<file path="src/rtl/multicycle_sequencer.sv">
// Multicycle FETCH/DECODE/EXEC/MEM/WB sequencer for the accumulator/stack datapath.
// Strobes decode from State and the latched opcode; memory phases stall on MemReady and trap on timeout.
module multicycle_sequencer #(
   parameter int OPCODE_W = 6,
   parameter int TIMEOUT  = 16,
   parameter int COUNT_W  = 16
) (
   input  logic                CLK,
   input  logic                Reset,
   input  logic                Run,
   input  logic [OPCODE_W-1:0] Opcode,
   input  logic                FlagBit,
   input  logic                MemReady,
   output logic [2:0]          State,
   output logic                IRWrite,
   output logic                PCWrite,
   output logic [1:0]          PCSrc,
   output logic                RAWrite,
   output logic                MemRead,
   output logic                MemWrite,
   output logic                SPWrite,
   output logic                WBEn,
   output logic                Halted,
   output logic                Trap,
   output logic                TrapCause,
   output logic [COUNT_W-1:0]  InstrCount
);

   localparam int WAIT_W = $clog2(TIMEOUT + 1);

   typedef enum logic [2:0] {
      sIdle   = 3'd0,
      sFetch  = 3'd1,
      sDecode = 3'd2,
      sExec   = 3'd3,
      sMem    = 3'd4,
      sWb     = 3'd5,
      sHalt   = 3'd6,
      sTrap   = 3'd7
   } stateT;

   typedef enum logic [2:0] {
      clsAlu, clsRead, clsWrite, clsJump, clsSwap, clsIllegal
   } classT;

   stateT               state, nextState;
   logic [OPCODE_W-1:0] opReg;
   logic [WAIT_W-1:0]   waitCnt;
   classT               opClass;
   logic                retire;
   logic                timeoutTrap;
   logic                illegalTrap;
   logic                memWait;
   logic [31:0]         opVal;

   function automatic classT classify(input logic [31:0] v);
      if (v == 32'd0 || v >= 32'd40)               return clsIllegal;
      else if (v <= 32'd3)                         return clsWrite;
      else if (v <= 32'd7)                         return clsAlu;
      else if (v <= 32'd10)                        return clsRead;
      else if (v <= 32'd19)                        return clsJump;
      else if (v <= 32'd31)                        return clsAlu;
      else if (v <= 32'd33)                        return clsRead;
      else if (v <= 32'd38)                        return clsWrite;
      else                                         return clsSwap;
   endfunction

   assign opVal   = 32'(opReg);
   assign opClass = classify(opVal);
   assign State   = state;
   assign memWait = (state == sFetch || state == sMem) && !MemReady;

   always_comb begin
      nextState   = state;
      IRWrite     = 1'b0;
      PCWrite     = 1'b0;
      PCSrc       = 2'd0;
      RAWrite     = 1'b0;
      MemRead     = 1'b0;
      MemWrite    = 1'b0;
      SPWrite     = 1'b0;
      WBEn        = 1'b0;
      Halted      = 1'b0;
      Trap        = 1'b0;
      retire      = 1'b0;
      timeoutTrap = 1'b0;
      illegalTrap = 1'b0;
      case (state)
         sIdle: if (Run) nextState = sFetch;
         sFetch: begin
            MemRead = 1'b1;
            if (MemReady) begin
               IRWrite   = 1'b1;
               PCWrite   = 1'b1;
               nextState = sDecode;
            end else if (waitCnt == WAIT_W'(TIMEOUT - 1)) begin
               timeoutTrap = 1'b1;
               nextState   = sTrap;
            end
         end
         sDecode: begin
            if (Opcode == '0) begin
               nextState = sHalt;
            end else if (classify(32'(Opcode)) == clsIllegal) begin
               illegalTrap = 1'b1;
               nextState   = sTrap;
            end else begin
               nextState = sExec;
            end
         end
         sExec: begin
            case (opClass)
               clsRead, clsWrite: nextState = sMem;
               clsJump: begin
                  PCSrc     = (opVal == 32'd17) ? 2'd2 : 2'd1;
                  // Only JCMP/JCMP@ are conditional on the comparison flag
                  PCWrite   = !(opVal == 32'd15 || opVal == 32'd16) || FlagBit;
                  RAWrite   = (opVal == 32'd18 || opVal == 32'd19);
                  retire    = 1'b1;
                  nextState = sFetch;
               end
               default: nextState = sWb;
            endcase
         end
         sMem: begin
            MemRead  = (opClass == clsRead);
            MemWrite = (opClass != clsRead);
            if (MemReady) begin
               SPWrite = (opVal >= 32'd1 && opVal <= 32'd3) || opVal == 32'd9 ||
                         opVal == 32'd10 || (opVal >= 32'd36 && opVal <= 32'd38);
               if (opClass == clsRead) begin
                  nextState = sWb;
               end else begin
                  retire    = 1'b1;
                  nextState = sFetch;
               end
            end else if (waitCnt == WAIT_W'(TIMEOUT - 1)) begin
               timeoutTrap = 1'b1;
               nextState   = sTrap;
            end
         end
         sWb: begin
            WBEn      = 1'b1;
            retire    = 1'b1;
            nextState = sFetch;
         end
         sHalt: begin
            Halted = 1'b1;
            if (Run) nextState = sFetch;
         end
         default: Trap = 1'b1;
      endcase
   end

   always_ff @(posedge CLK or posedge Reset) begin
      if (Reset) begin
         state      <= sIdle;
         opReg      <= '0;
         waitCnt    <= '0;
         TrapCause  <= 1'b0;
         InstrCount <= '0;
      end else begin
         state   <= nextState;
         waitCnt <= memWait ? waitCnt + 1'b1 : '0;
         if (state == sDecode) opReg <= Opcode;
         if (timeoutTrap) TrapCause <= 1'b1;
         else if (illegalTrap) TrapCause <= 1'b0;
         if (retire && InstrCount != '1) InstrCount <= InstrCount + 1'b1;
      end
   end

endmodule
</file>
<file path="config.mk">
export PLATFORM = ihp-sg13g2
export DESIGN_NAME = multicycle_sequencer
export DESIGN_NICKNAME = d
export VERILOG_FILES = /design/src/rtl/multicycle_sequencer.sv
export SDC_FILE = /design/constraint.sdc
export NUM_CORES = 1
export LEC_CHECK = 0
export ABC_AREA = 0
export BUFFER_PORTS_ARGS = -buffer_cell sg13g2_buf_2
export CAP_MARGIN = 5
export CORE_MARGIN = 17
export CORE_UTILIZATION = 35
export DETAILED_ROUTE_END_ITERATION = 10
export PLACE_DENSITY = 0.53
export REMOVE_ABC_BUFFERS = 1
export SETUP_SLACK_MARGIN = 0.3
export SYNTH_ARGS = -nofsm -noshare
export SYNTH_HDL_FRONTEND = slang
export SYNTH_SLANG_ARGS = --single-unit
</file>
<file path="constraint.sdc">
create_clock -name CLK -period 1.1 [get_ports CLK]
set_input_delay 0.22 -clock CLK [delete_from_list [all_inputs] [get_ports CLK]]
set_output_delay 0.22 -clock CLK [all_outputs]
set_load 0.02 [all_outputs]
</file>
==> results of run 1 <==
## logic make-up after synthesis
family          count (synthesis)
compound gates                 53
xor+xnor                       17
simple gates                   99
mux                             5
buf+inv                        21
flops                          31
## per-layer routing
layer / part of all wire, % / wire length, µm / vias up
Metal1: - / - / 1163
Metal3: 40 / 3710 / 49
Metal5: 0 / 0 / -
Metal4: 3.1 / 284 / 0
Metal2: 57 / 5310 / 1016
## worst max-delay path, stage by stage (launching register included)
cell and delay (ns):
dfrbpq_2 0.19, nand3b_1 0.18, nor2_2 0.09, o21ai_1 0.08
buf_1 0.08, buf_2 0.08, buf_8 0.08, buf_16 0.07
a221oi_1 0.18, xor2_1 0.16
## stage by stage
stage          instance area (µm²)  std cells  setup TNS, ns  utilization [%]  power (µW)
2_1_floorplan                 3360        213          -4.69                -        3170
3_3_place_gp                  4360        333         -0.195             44.3        4080
3_5_place_dp                  4360        333         -0.401             44.3        4070
4_1_cts                       5720        380          -3.46             58.1        5820
5_1_grt                       6240        394          -6.14             63.2        6510
6_report                      6240        394          -3.94             63.2        6160
## worst paths after layout
path,from,to,depth (start not counted)
max in group asynchronous,Reset,InstrCount[10]$_DFFE_PP0P_,3
min reg2reg,waitCnt[4]$_DFF_PP0_,waitCnt[4]$_DFF_PP0_,2
min in group asynchronous,Reset,InstrCount[3]$_DFFE_PP0P_,2
min,Opcode[0],opReg[0]$_DFFE_PP0P_,3
max,State[2]$_DFFE_PP0P_,InstrCount[3]$_DFFE_PP0P_,9
max reg2reg,State[2]$_DFFE_PP0P_,InstrCount[3]$_DFFE_PP0P_,9
## what timing repair did
action	in CTS	in global routing
cloned	0	0
endpoints found under the setup margin	60	61
hold endpoints to repair	0	0
setup buffers	37	14
pin swaps	27	18
gates resized for setup	135	37
## power breakdown
part	internal, µW	total, µW	switching [µW]
registers	1950	2110	155
logic	2020	3490	1470
clock network	301	562	261
total	4270	6160	1880
## registers in the layout, summed over array words and instances, names as in the netlist
name and flops:
waitCnt 5, State 3, opReg 6, TrapCause 1, InstrCount 16
## cell usage in the layout (no fill, tap or decap), types with 7 or more instances in the layout
cell,instances
nand3_1,11
or2_1,7
buf_8,46
buf_1,72
buf_4,10
a21oi_1,10
nor2_1,12
buf_2,39
dfrbpq_2,23
xor2_1,16
buf_16,13
nand2_1,13
nand4_1,8
o21ai_1,15
nand2b_1,7
nor2_2,11
dfrbpq_1,8
a21oi_2,15
## area by class of cell
class,count,area (µm²)
clock buffer,9,131
clock inverter,1,5.44
fill,495,3620
inverter,8,59.9
multi-input combinational,174,1910
sequential,31,1560
timing repair buffer,171,2570
==> impl_metrics.env, run 1 <==
export IMPL_outcome="complete, but fails checks"
export IMPL_violations="negative setup slack"
export IMPL_die_h_um=135
export IMPL_fanout_violations=0
export IMPL_tightest_slew_ns=0.235
export IMPL_fin_ws_ns=-0.219
export IMPL_place_ws_ns=-0.0752
export IMPL_dieWidth_um=135
export IMPL_peakVddDrop_mv=7.65
export IMPL_firstDrtPassIters=4
export IMPL_track_usage_pct=6.93
export IMPL_dieArea_um2=18200
export IMPL_synth_comb_area_leader="simple AND/OR/NAND/NOR gates"
export IMPL_grt_start_max_net_pins=9
export IMPL_taps=0
export IMPL_core_area_um2=9860
export IMPL_fin_crit_ns=1.32
export IMPL_placementRows=26
export IMPL_critPathLaunchType="flop"
export IMPL_diodes=0
export IMPL_cts_root_buf="buf_4"
export IMPL_antenna_found_initial=0
export IMPL_drtIter0Drc=153
export IMPL_ctsHoldBuffers=0
export IMPL_synth_compound_area_share_pct=15.6
export IMPL_synth_top_area_cell="dfrbpq_1"
export IMPL_cts_tree="built"
export IMPL_antenna_left=0
export IMPL_final_nets=406
export IMPL_fin_worst_skew_ns=0.00558
export IMPL_ioPinCount=42
export IMPL_required_ns=1.19
export IMPL_dpl_hpwl_mm=5.89
export IMPL_cts_num_sinks=31
export IMPL_end_kind="flop"
export IMPL_drv_slew=0
export IMPL_cts_buffer_depth=2
export IMPL_rrSetupSlack_ns=-0.22
export IMPL_maxCapViolations=0
export IMPL_seq_area_frac_synth_pct=42.7
export IMPL_grt_ovfl_total=0
export IMPL_synth_cell_area_um2=3560
export IMPL_total_leakage_power_uw=0.296
export IMPL_hold_path_class="in -> reg"
export IMPL_grt_pass1_wl_mm=14.1
export IMPL_post_synth_top_count_cell="dfrbpq_1"
export IMPL_postSynthAreaPerCell_um2=15.7
export IMPL_wl_mm=9.30
export IMPL_clk_latency_ns=0.22
export IMPL_synth_warnings=1
export IMPL_drive_gt1_share_pct=42.9
export IMPL_grt_use_metal2_pct=18.3
export IMPL_port_buffers=41
export IMPL_worstPathArrival_ns=1.41
export IMPL_finalSetupViolCount=26
export IMPL_postSynthCellCount=226
export IMPL_drc=0
export IMPL_rsz0062_at_grt="true"
export IMPL_ctsHtreeMaxLevel=3
export IMPL_grt_use_metal3_pct=10.3
export IMPL_synthMuxAreaShare_pct=2.55
export IMPL_place_congestion=0.468
export IMPL_clkTransAtPathRegs_ns=0.04
export IMPL_power_density_nw_per_um2=988
export IMPL_cts_made_buffers=9
export IMPL_synthToLayoutAreaGrowth_pct=75.4
export IMPL_criticalPathCategory="reg -> reg"
export IMPL_synthTopCellsByArea="dfrbpq_1, xor2_1, a21oi_1, nor2_1, o21ai_1"
export IMPL_busiest_layer="Metal2"
export IMPL_metal4_usage_pct=0
export IMPL_hold_viol=0
export IMPL_routedWlPerCell_um=23.6
export IMPL_avgViaCountPerCell=5.65
export IMPL_ys_flop_type="dfrbpq_1"
export IMPL_synth_xor_area_share_pct=6.94
export IMPL_relSlewSlack_pct=90.6
export IMPL_ys_types=35
export IMPL_first_global_vias=2253
export IMPL_whs_ns=0.160
export IMPL_initial_core_util_pct=36.1
export IMPL_ys_ff_latch=31
export IMPL_synthSimpleGateAreaFrac_pct=25.5
export IMPL_dr_total_vias=2228
export IMPL_fmax_ghz=0.758
export IMPL_synthTopCellsByCount="dfrbpq_1, nor2_1, a21oi_1"
export IMPL_synth_top_area_share_pct=42.7
export IMPL_period_share_pct=120
export IMPL_path_max_fanout=8
No activity file was read; power rests on OpenSTA's default activity.
==> run 2: changes to the inputs <==
Settings changed: PLACE_DENSITY 0.53 to 0.51.
Clock period 1.1 ns to 1.4 ns, I/O delays scaled along.
==> run 2 against run 1 <==
Against the previous run: the flow now finishes without violations; final cell count shrank 13%; clock power is 21% lower; worst hold slack improved by 0.067 ns; die area did not move; largest cell class is now multi-input combinational cells; critical endpoint is now MemWrite; combinational power shrank 37%; setup slack better by 0.28 ns; core utilization is 12 points lower; final area decreased by 19%; total power decreased by 29%.
==> impl_metrics.env, run 2 (same netlist as run 1, synthesis figures left out) <==
export IMPL_rrSetupSlack_ns=0.07
export IMPL_grt_ovfl_total=0
export IMPL_tns_ns=0
export IMPL_critPathLaunchType="flop"
export IMPL_outcome="completed"
export IMPL_fillers=570
export IMPL_path_buf_inv=3
export IMPL_ioPinCount=42
export IMPL_peakVddDrop_mv=6.77
export IMPL_end_kind="output pin"
export IMPL_taps=0
export IMPL_criticalPathCategory="reg -> out"
export IMPL_clk_latency_ns=0.22
export IMPL_cts_root_buf="buf_4"
export IMPL_placementRows=26
export IMPL_grt_start_max_net_pins=9
export IMPL_regMostFlops="InstrCount"
export IMPL_ctsHoldBuffers=0
export IMPL_fin_crit_ns=1.34
export IMPL_dp_cells=288
export IMPL_cts_buffer_depth=2
export IMPL_crit_top_cell="buf_2"
export IMPL_rsz0062_at_grt="true"
export IMPL_place_ws_ns=0.0673
export IMPL_cpPeakStageDelay_ns=0.21
export IMPL_avgViaCountPerCell=5.79
export IMPL_total_power_uw=4340
export IMPL_cts_made_buffers=9
export IMPL_antenna_found_initial=0
export IMPL_relSlewSlack_pct=91.0
export IMPL_wl_mm=7.79
export IMPL_path_max_fanout=5
export IMPL_largest_register_ffs=16
export IMPL_dieArea_um2=18200
export IMPL_grt_pass1_wl_mm=12.1
export IMPL_drv_slew=0
export IMPL_r2r_start="State[0]$_DFFE_PP0P_"
export IMPL_initial_core_util_pct=36.1
export IMPL_hold_path_end="opReg[1]$_DFFE_PP0P_"
export IMPL_ctsHtreeMaxLevel=3
export IMPL_dpl_hpwl_mm=5.49
export IMPL_tightest_slew_ns=0.225
export IMPL_reg_top3="InstrCount (16), opReg (6), waitCnt (5)"
export IMPL_final_common_cell="buf_2"
export IMPL_hold_depth=3
export IMPL_hold_path_class="in -> reg"
export IMPL_clkTransAtPathRegs_ns=0.04
export IMPL_drive_gt1_share_pct=38.8
export IMPL_die_h_um=135
export IMPL_r2r_cells=12
export IMPL_layout_common_cells="buf_2, buf_1, dfrbpq_1"
export IMPL_maxCapViolations=0
export IMPL_firstDrtPassIters=4
export IMPL_final_nets=355
export IMPL_worstReg2RegEnd="State[0]$_DFFE_PP0P_"
export IMPL_first_global_vias=2009
export IMPL_port_buffers=41
export IMPL_fanout_violations=0
export IMPL_cts_tree="built"
export IMPL_dr_total_vias=1985
export IMPL_place_congestion=0.466
export IMPL_fin_ws_ns=0.0638
export IMPL_hold_viol=0
export IMPL_dieWidth_um=135
export IMPL_total_leakage_power_uw=0.336
export IMPL_path_cells="nor2b_2 -> o21ai_1 -> buf_1 -> a21oi_2 -> buf_2 -> nor2b_1 -> buf_2"
export IMPL_power_density_nw_per_um2=857
export IMPL_track_usage_pct=5.99
export IMPL_crit_start="opReg[3]$_DFFE_PP0P_"
export IMPL_antenna_left=0
export IMPL_core_area_um2=9860
export IMPL_drtIter0Drc=124
export IMPL_required_ns=1.12
export IMPL_drc=0
export IMPL_worstPathArrival_ns=1.06
export IMPL_cts_num_sinks=31
export IMPL_instances_no_fill=343
export IMPL_hp_start="Opcode[1]"
export IMPL_cp_slowest_cell="dfrbpq_2"
export IMPL_post_route_util_pct=51.4
export IMPL_routedWlPerCell_um=22.7
export IMPL_fmax_ghz=0.748
export IMPL_period_share_pct=95.4
export IMPL_fin_worst_skew_ns=0.00797
export IMPL_finalSetupViolCount=0
export IMPL_synthToLayoutAreaGrowth_pct=42.5
export IMPL_diodes=0
export IMPL_path_delay_family="buffers and inverters"
[run 2: stage by stage]
stage | hold slack, ns | instance area, µm²
final | 0.227 | 5070
after global routing | 0.228 | 5070
after CTS | 0.217 | 4670
after detailed placement | 0.281 | 4020
after global placement | 0.285 | 4020
after floorplan | 0.276 | 3360
[run 2: how the worst max path moves through the flow]
stage                                           end  slack [ns]  depth (start not counted)
after detailed placement  InstrCount[8]$_DFFE_PP0P_        0.07                          6
after global routing           State[0]$_DFFE_PP0P_       -0.06                         12
final                                      MemWrite        0.06                          7
after global placement    InstrCount[9]$_DFFE_PP0P_        0.11                          6
after floorplan                             PCWrite       -0.14                          4
after CTS                                  MemWrite        0.09                          6
[run 2: area by class of cell]
| type | count | area (µm²) | area share [%] |
|---|---|---|---|
| repair buffers | 120 | 1420 | 28.1 |
| clock inverters | 1 | 5.44 | 0.107 |
| flip-flops and latches | 31 | 1530 | 30.3 |
| clock buffers | 9 | 131 | 2.58 |
| multi-input cells | 174 | 1920 | 37.9 |
| inverters | 8 | 52.6 | 1.04 |
[run 2: worst reg2reg max path, delay by kind of cell, from the launching register on]
family                 cells  stage delay (ns)
buffers and inverters      9             0.61
AO/OA/AOI/OAI              1             0.08
AND/OR/NAND/NOR            2             0.31
flip-flops                 1             0.20
[run 2: power breakdown]
group / total [µW] / internal [µW] / switching (µW)
combinational: 2210 / 1210 / 1000
clock: 442 / 236 / 206
sequential: 1690 / 1530 / 161
[run 2: timing repair]
action | CTS | global route
pin swaps | 17 | 23
setup buffers | 34 | 11
setup endpoints to repair | 30 | 31
gates resized for setup | 58 | 39
[run 2: per-layer routing]
metal	up-vias	routed length (µm)	GRT usage, %
Metal3	48	3310	9.79
Metal5	-	0	0
Metal4	0	245	0
Metal1	1057	-	-
Metal2	880	4240	14.7
==> run 3: changes to the inputs <==
Settings changed: CORE_UTILIZATION 35 to 56, PLACE_DENSITY 0.51 to 0.78.
==> run 3 against run 2 <==
Against the previous run: largest power group unchanged; via count grew 13%; the flow now finishes with violations (negative setup slack); routed wire length grew 23%; critical path depth grew 7; setup slack lost 0.15 ns; die area shrank 29%.
==> impl_metrics.env, run 3 (same netlist as run 1, synthesis figures left out) <==
export IMPL_ioPinCount=42
export IMPL_place_congestion=0.502
export IMPL_grt_use_metal3_pct=12.1
export IMPL_hold_path_class="in -> reg"
export IMPL_crit_top_cell="buf_1"
export IMPL_r2r_cells=14
export IMPL_path_cells="nand3b_1 -> buf_1 -> buf_1 -> buf_1 -> buf_1 -> buf_1 -> buf_1 -> buf_1 -> buf_1 -> buf_1 -> buf_1 -> buf_1 -> or3_1 -> a22oi_1"
export IMPL_diodes=0
export IMPL_clk_latency_ns=0.22
export IMPL_dieArea_um2=12900
export IMPL_cp_slowest_cell="dfrbpq_2"
export IMPL_metal4_usage_pct=0.112
export IMPL_regMostFlops="InstrCount"
export IMPL_total_leakage_power_uw=0.108
export IMPL_grt_ovfl_total=0
export IMPL_dr_wl_metal4_mm=1.07
export IMPL_initial_core_util_pct=59.4
export IMPL_peakVddDrop_mv=6.47
export IMPL_clkTransAtPathRegs_ns=0.04
export IMPL_criticalPathCategory="reg -> reg"
export IMPL_wl_mm=9.57
export IMPL_first_global_vias=2020
export IMPL_hold_viol=0
export IMPL_cts_buffer_depth=2
export IMPL_drv_slew=0
export IMPL_dpl_hpwl_mm=5.15
export IMPL_cts_tree="built"
export IMPL_grt_use_metal2_pct=21.6
export IMPL_hold_depth=3
export IMPL_dr_total_vias=2237
export IMPL_drtIter0Drc=163
export IMPL_wl_metal2_mm=4.98
export IMPL_fanout_violations=0
export IMPL_grt_start_max_net_pins=9
export IMPL_final_common_cell="buf_1"
export IMPL_cts_num_sinks=31
export IMPL_placementRows=20
export IMPL_firstDrtPassIters=4
export IMPL_port_buffers=41
export IMPL_fin_ws_ns=-0.0889
export IMPL_die_h_um=114
export IMPL_track_usage_pct=8.16
export IMPL_fin_worst_skew_ns=0.00623
export IMPL_reg_top3="InstrCount (16), opReg (6), waitCnt (5)"
export IMPL_largest_register_ffs=16
export IMPL_cpPeakStageDelay_ns=0.19
export IMPL_dr_wl_metal3_mm=3.50
export IMPL_crit_cells=14
export IMPL_worstPathArrival_ns=1.58
export IMPL_antenna_left=0
export IMPL_violations="negative setup slack"
export IMPL_end_kind="flop"
export IMPL_core_area_um2=5990
export IMPL_path_buf_inv=11
export IMPL_dieWidth_um=114
export IMPL_required_ns=1.49
export IMPL_relSlewSlack_pct=90.9
export IMPL_synthToLayoutAreaGrowth_pct=43.7
export IMPL_avgViaCountPerCell=6.62
export IMPL_drc=0
export IMPL_period_share_pct=106
export IMPL_fillers=190
export IMPL_finalSetupViolCount=4
export IMPL_final_nets=350
export IMPL_routedWlPerCell_um=28.3
export IMPL_ctsHoldBuffers=0
export IMPL_path_max_fanout=2
export IMPL_taps=0
export IMPL_cts_made_buffers=9
export IMPL_power_density_nw_per_um2=879
export IMPL_total_power_uw=4490
export IMPL_path_delay_family="buffers and inverters"
export IMPL_outcome="complete, but fails checks"
export IMPL_cts_root_buf="buf_4"
export IMPL_antenna_found_initial=0
export IMPL_ctsHtreeMaxLevel=3
export IMPL_post_route_util_pct=85.3
export IMPL_rsz0062_at_grt="true"
export IMPL_drive_gt1_share_pct=37.0
export IMPL_grt_pass1_wl_mm=12.0
export IMPL_tightest_slew_ns=0.228
export IMPL_busiest_layer="Metal2"
export IMPL_layout_common_cells="buf_1, buf_2, dfrbpq_1"
export IMPL_fmax_ghz=0.672
export IMPL_maxCapViolations=0
export IMPL_fin_crit_ns=1.49
export IMPL_critPathLaunchType="flop"
[run 3: cell count changes in the layout (fill, tap and decap cells not counted), sizes merged]
| cell | change |
|---|---|
| buf | -5 |
[run 3: final timing paths]
| path | startpoint | to | slack [ns] |
|---|---|---|---|
| worst max-delay path | State[2]$_DFFE_PP0P_ | State[0]$_DFFE_PP0P_ | -0.09 |
| worst min-delay path | Opcode[1] | opReg[1]$_DFFE_PP0P_ | 0.23 |
| worst max register to register | State[2]$_DFFE_PP0P_ | State[0]$_DFFE_PP0P_ | -0.09 |
| worst min register to register | InstrCount[10]$_DFFE_PP0P_ | InstrCount[10]$_DFFE_PP0P_ | 0.29 |
| max in group asynchronous | Reset | InstrCount[15]$_DFFE_PP0P_ | 0.68 |
| min in group asynchronous | Reset | InstrCount[4]$_DFFE_PP0P_ | 0.43 |
[run 3: metal layers]
| metal | part of all wire (%) | vias to the layer above |
|---|---|---|
| Metal1 | - | 1045 |
| Metal2 | 52 | 1017 |
| Metal4 | 11 | 7 |
| Metal5 | 0.25 | - |
| Metal3 | 37 | 168 |
[run 3: final cells by class]
cell class              count  area, µm²  area share (%)
repair buffers            115       1470            28.7
clock buffers               9        131            2.56
clock inverters             1       5.44           0.107
multi-input cells         174       1910            37.4
flip-flops and latches     31       1530            29.9
inverters                   8       67.1            1.31
[run 3: what timing repair did]
action,in CTS,in global routing
pin swaps,17,32
gates resized for setup,32,63
endpoints found under the setup margin,31,33
endpoints found under the hold margin,0,0
setup buffers,26,20
[run 3: worst register-to-register path, stage by stage (launching register included)]
cell and delay [ns]:
dfrbpq_2 0.19, nand3b_1 0.13, buf_1 0.10, buf_1 0.06, buf_1 0.06, buf_1 0.06, buf_1 0.06, buf_1 0.06
buf_1 0.07, buf_1 0.08, buf_1 0.08, buf_1 0.07, buf_1 0.07, or3_1 0.15, a22oi_1 0.09
[run 3: power by group]
group	total (µW)	switching (µW)	internal (µW)
registers	1700	176	1520
clock network	453	216	237
logic	2340	1130	1210
[run 3: metrics by stage]
stage / TNS (ns) / cell area (µm²) / instances / hold slack (ns) / setup WS (ns)
6_report: -0.179 / 5110 / 338 / 0.235 / -0.0889
5_1_grt: -0.578 / 5110 / 338 / 0.235 / -0.156
4_1_cts: 0 / 4440 / 318 / 0.232 / 0.0327
3_5_place_dp: 0 / 3960 / 282 / 0.282 / 0.0520
3_3_place_gp: 0 / 3960 / 282 / 0.279 / 0.132
2_1_floorplan: -0.347 / 3360 / 213 / 0.276 / -0.141
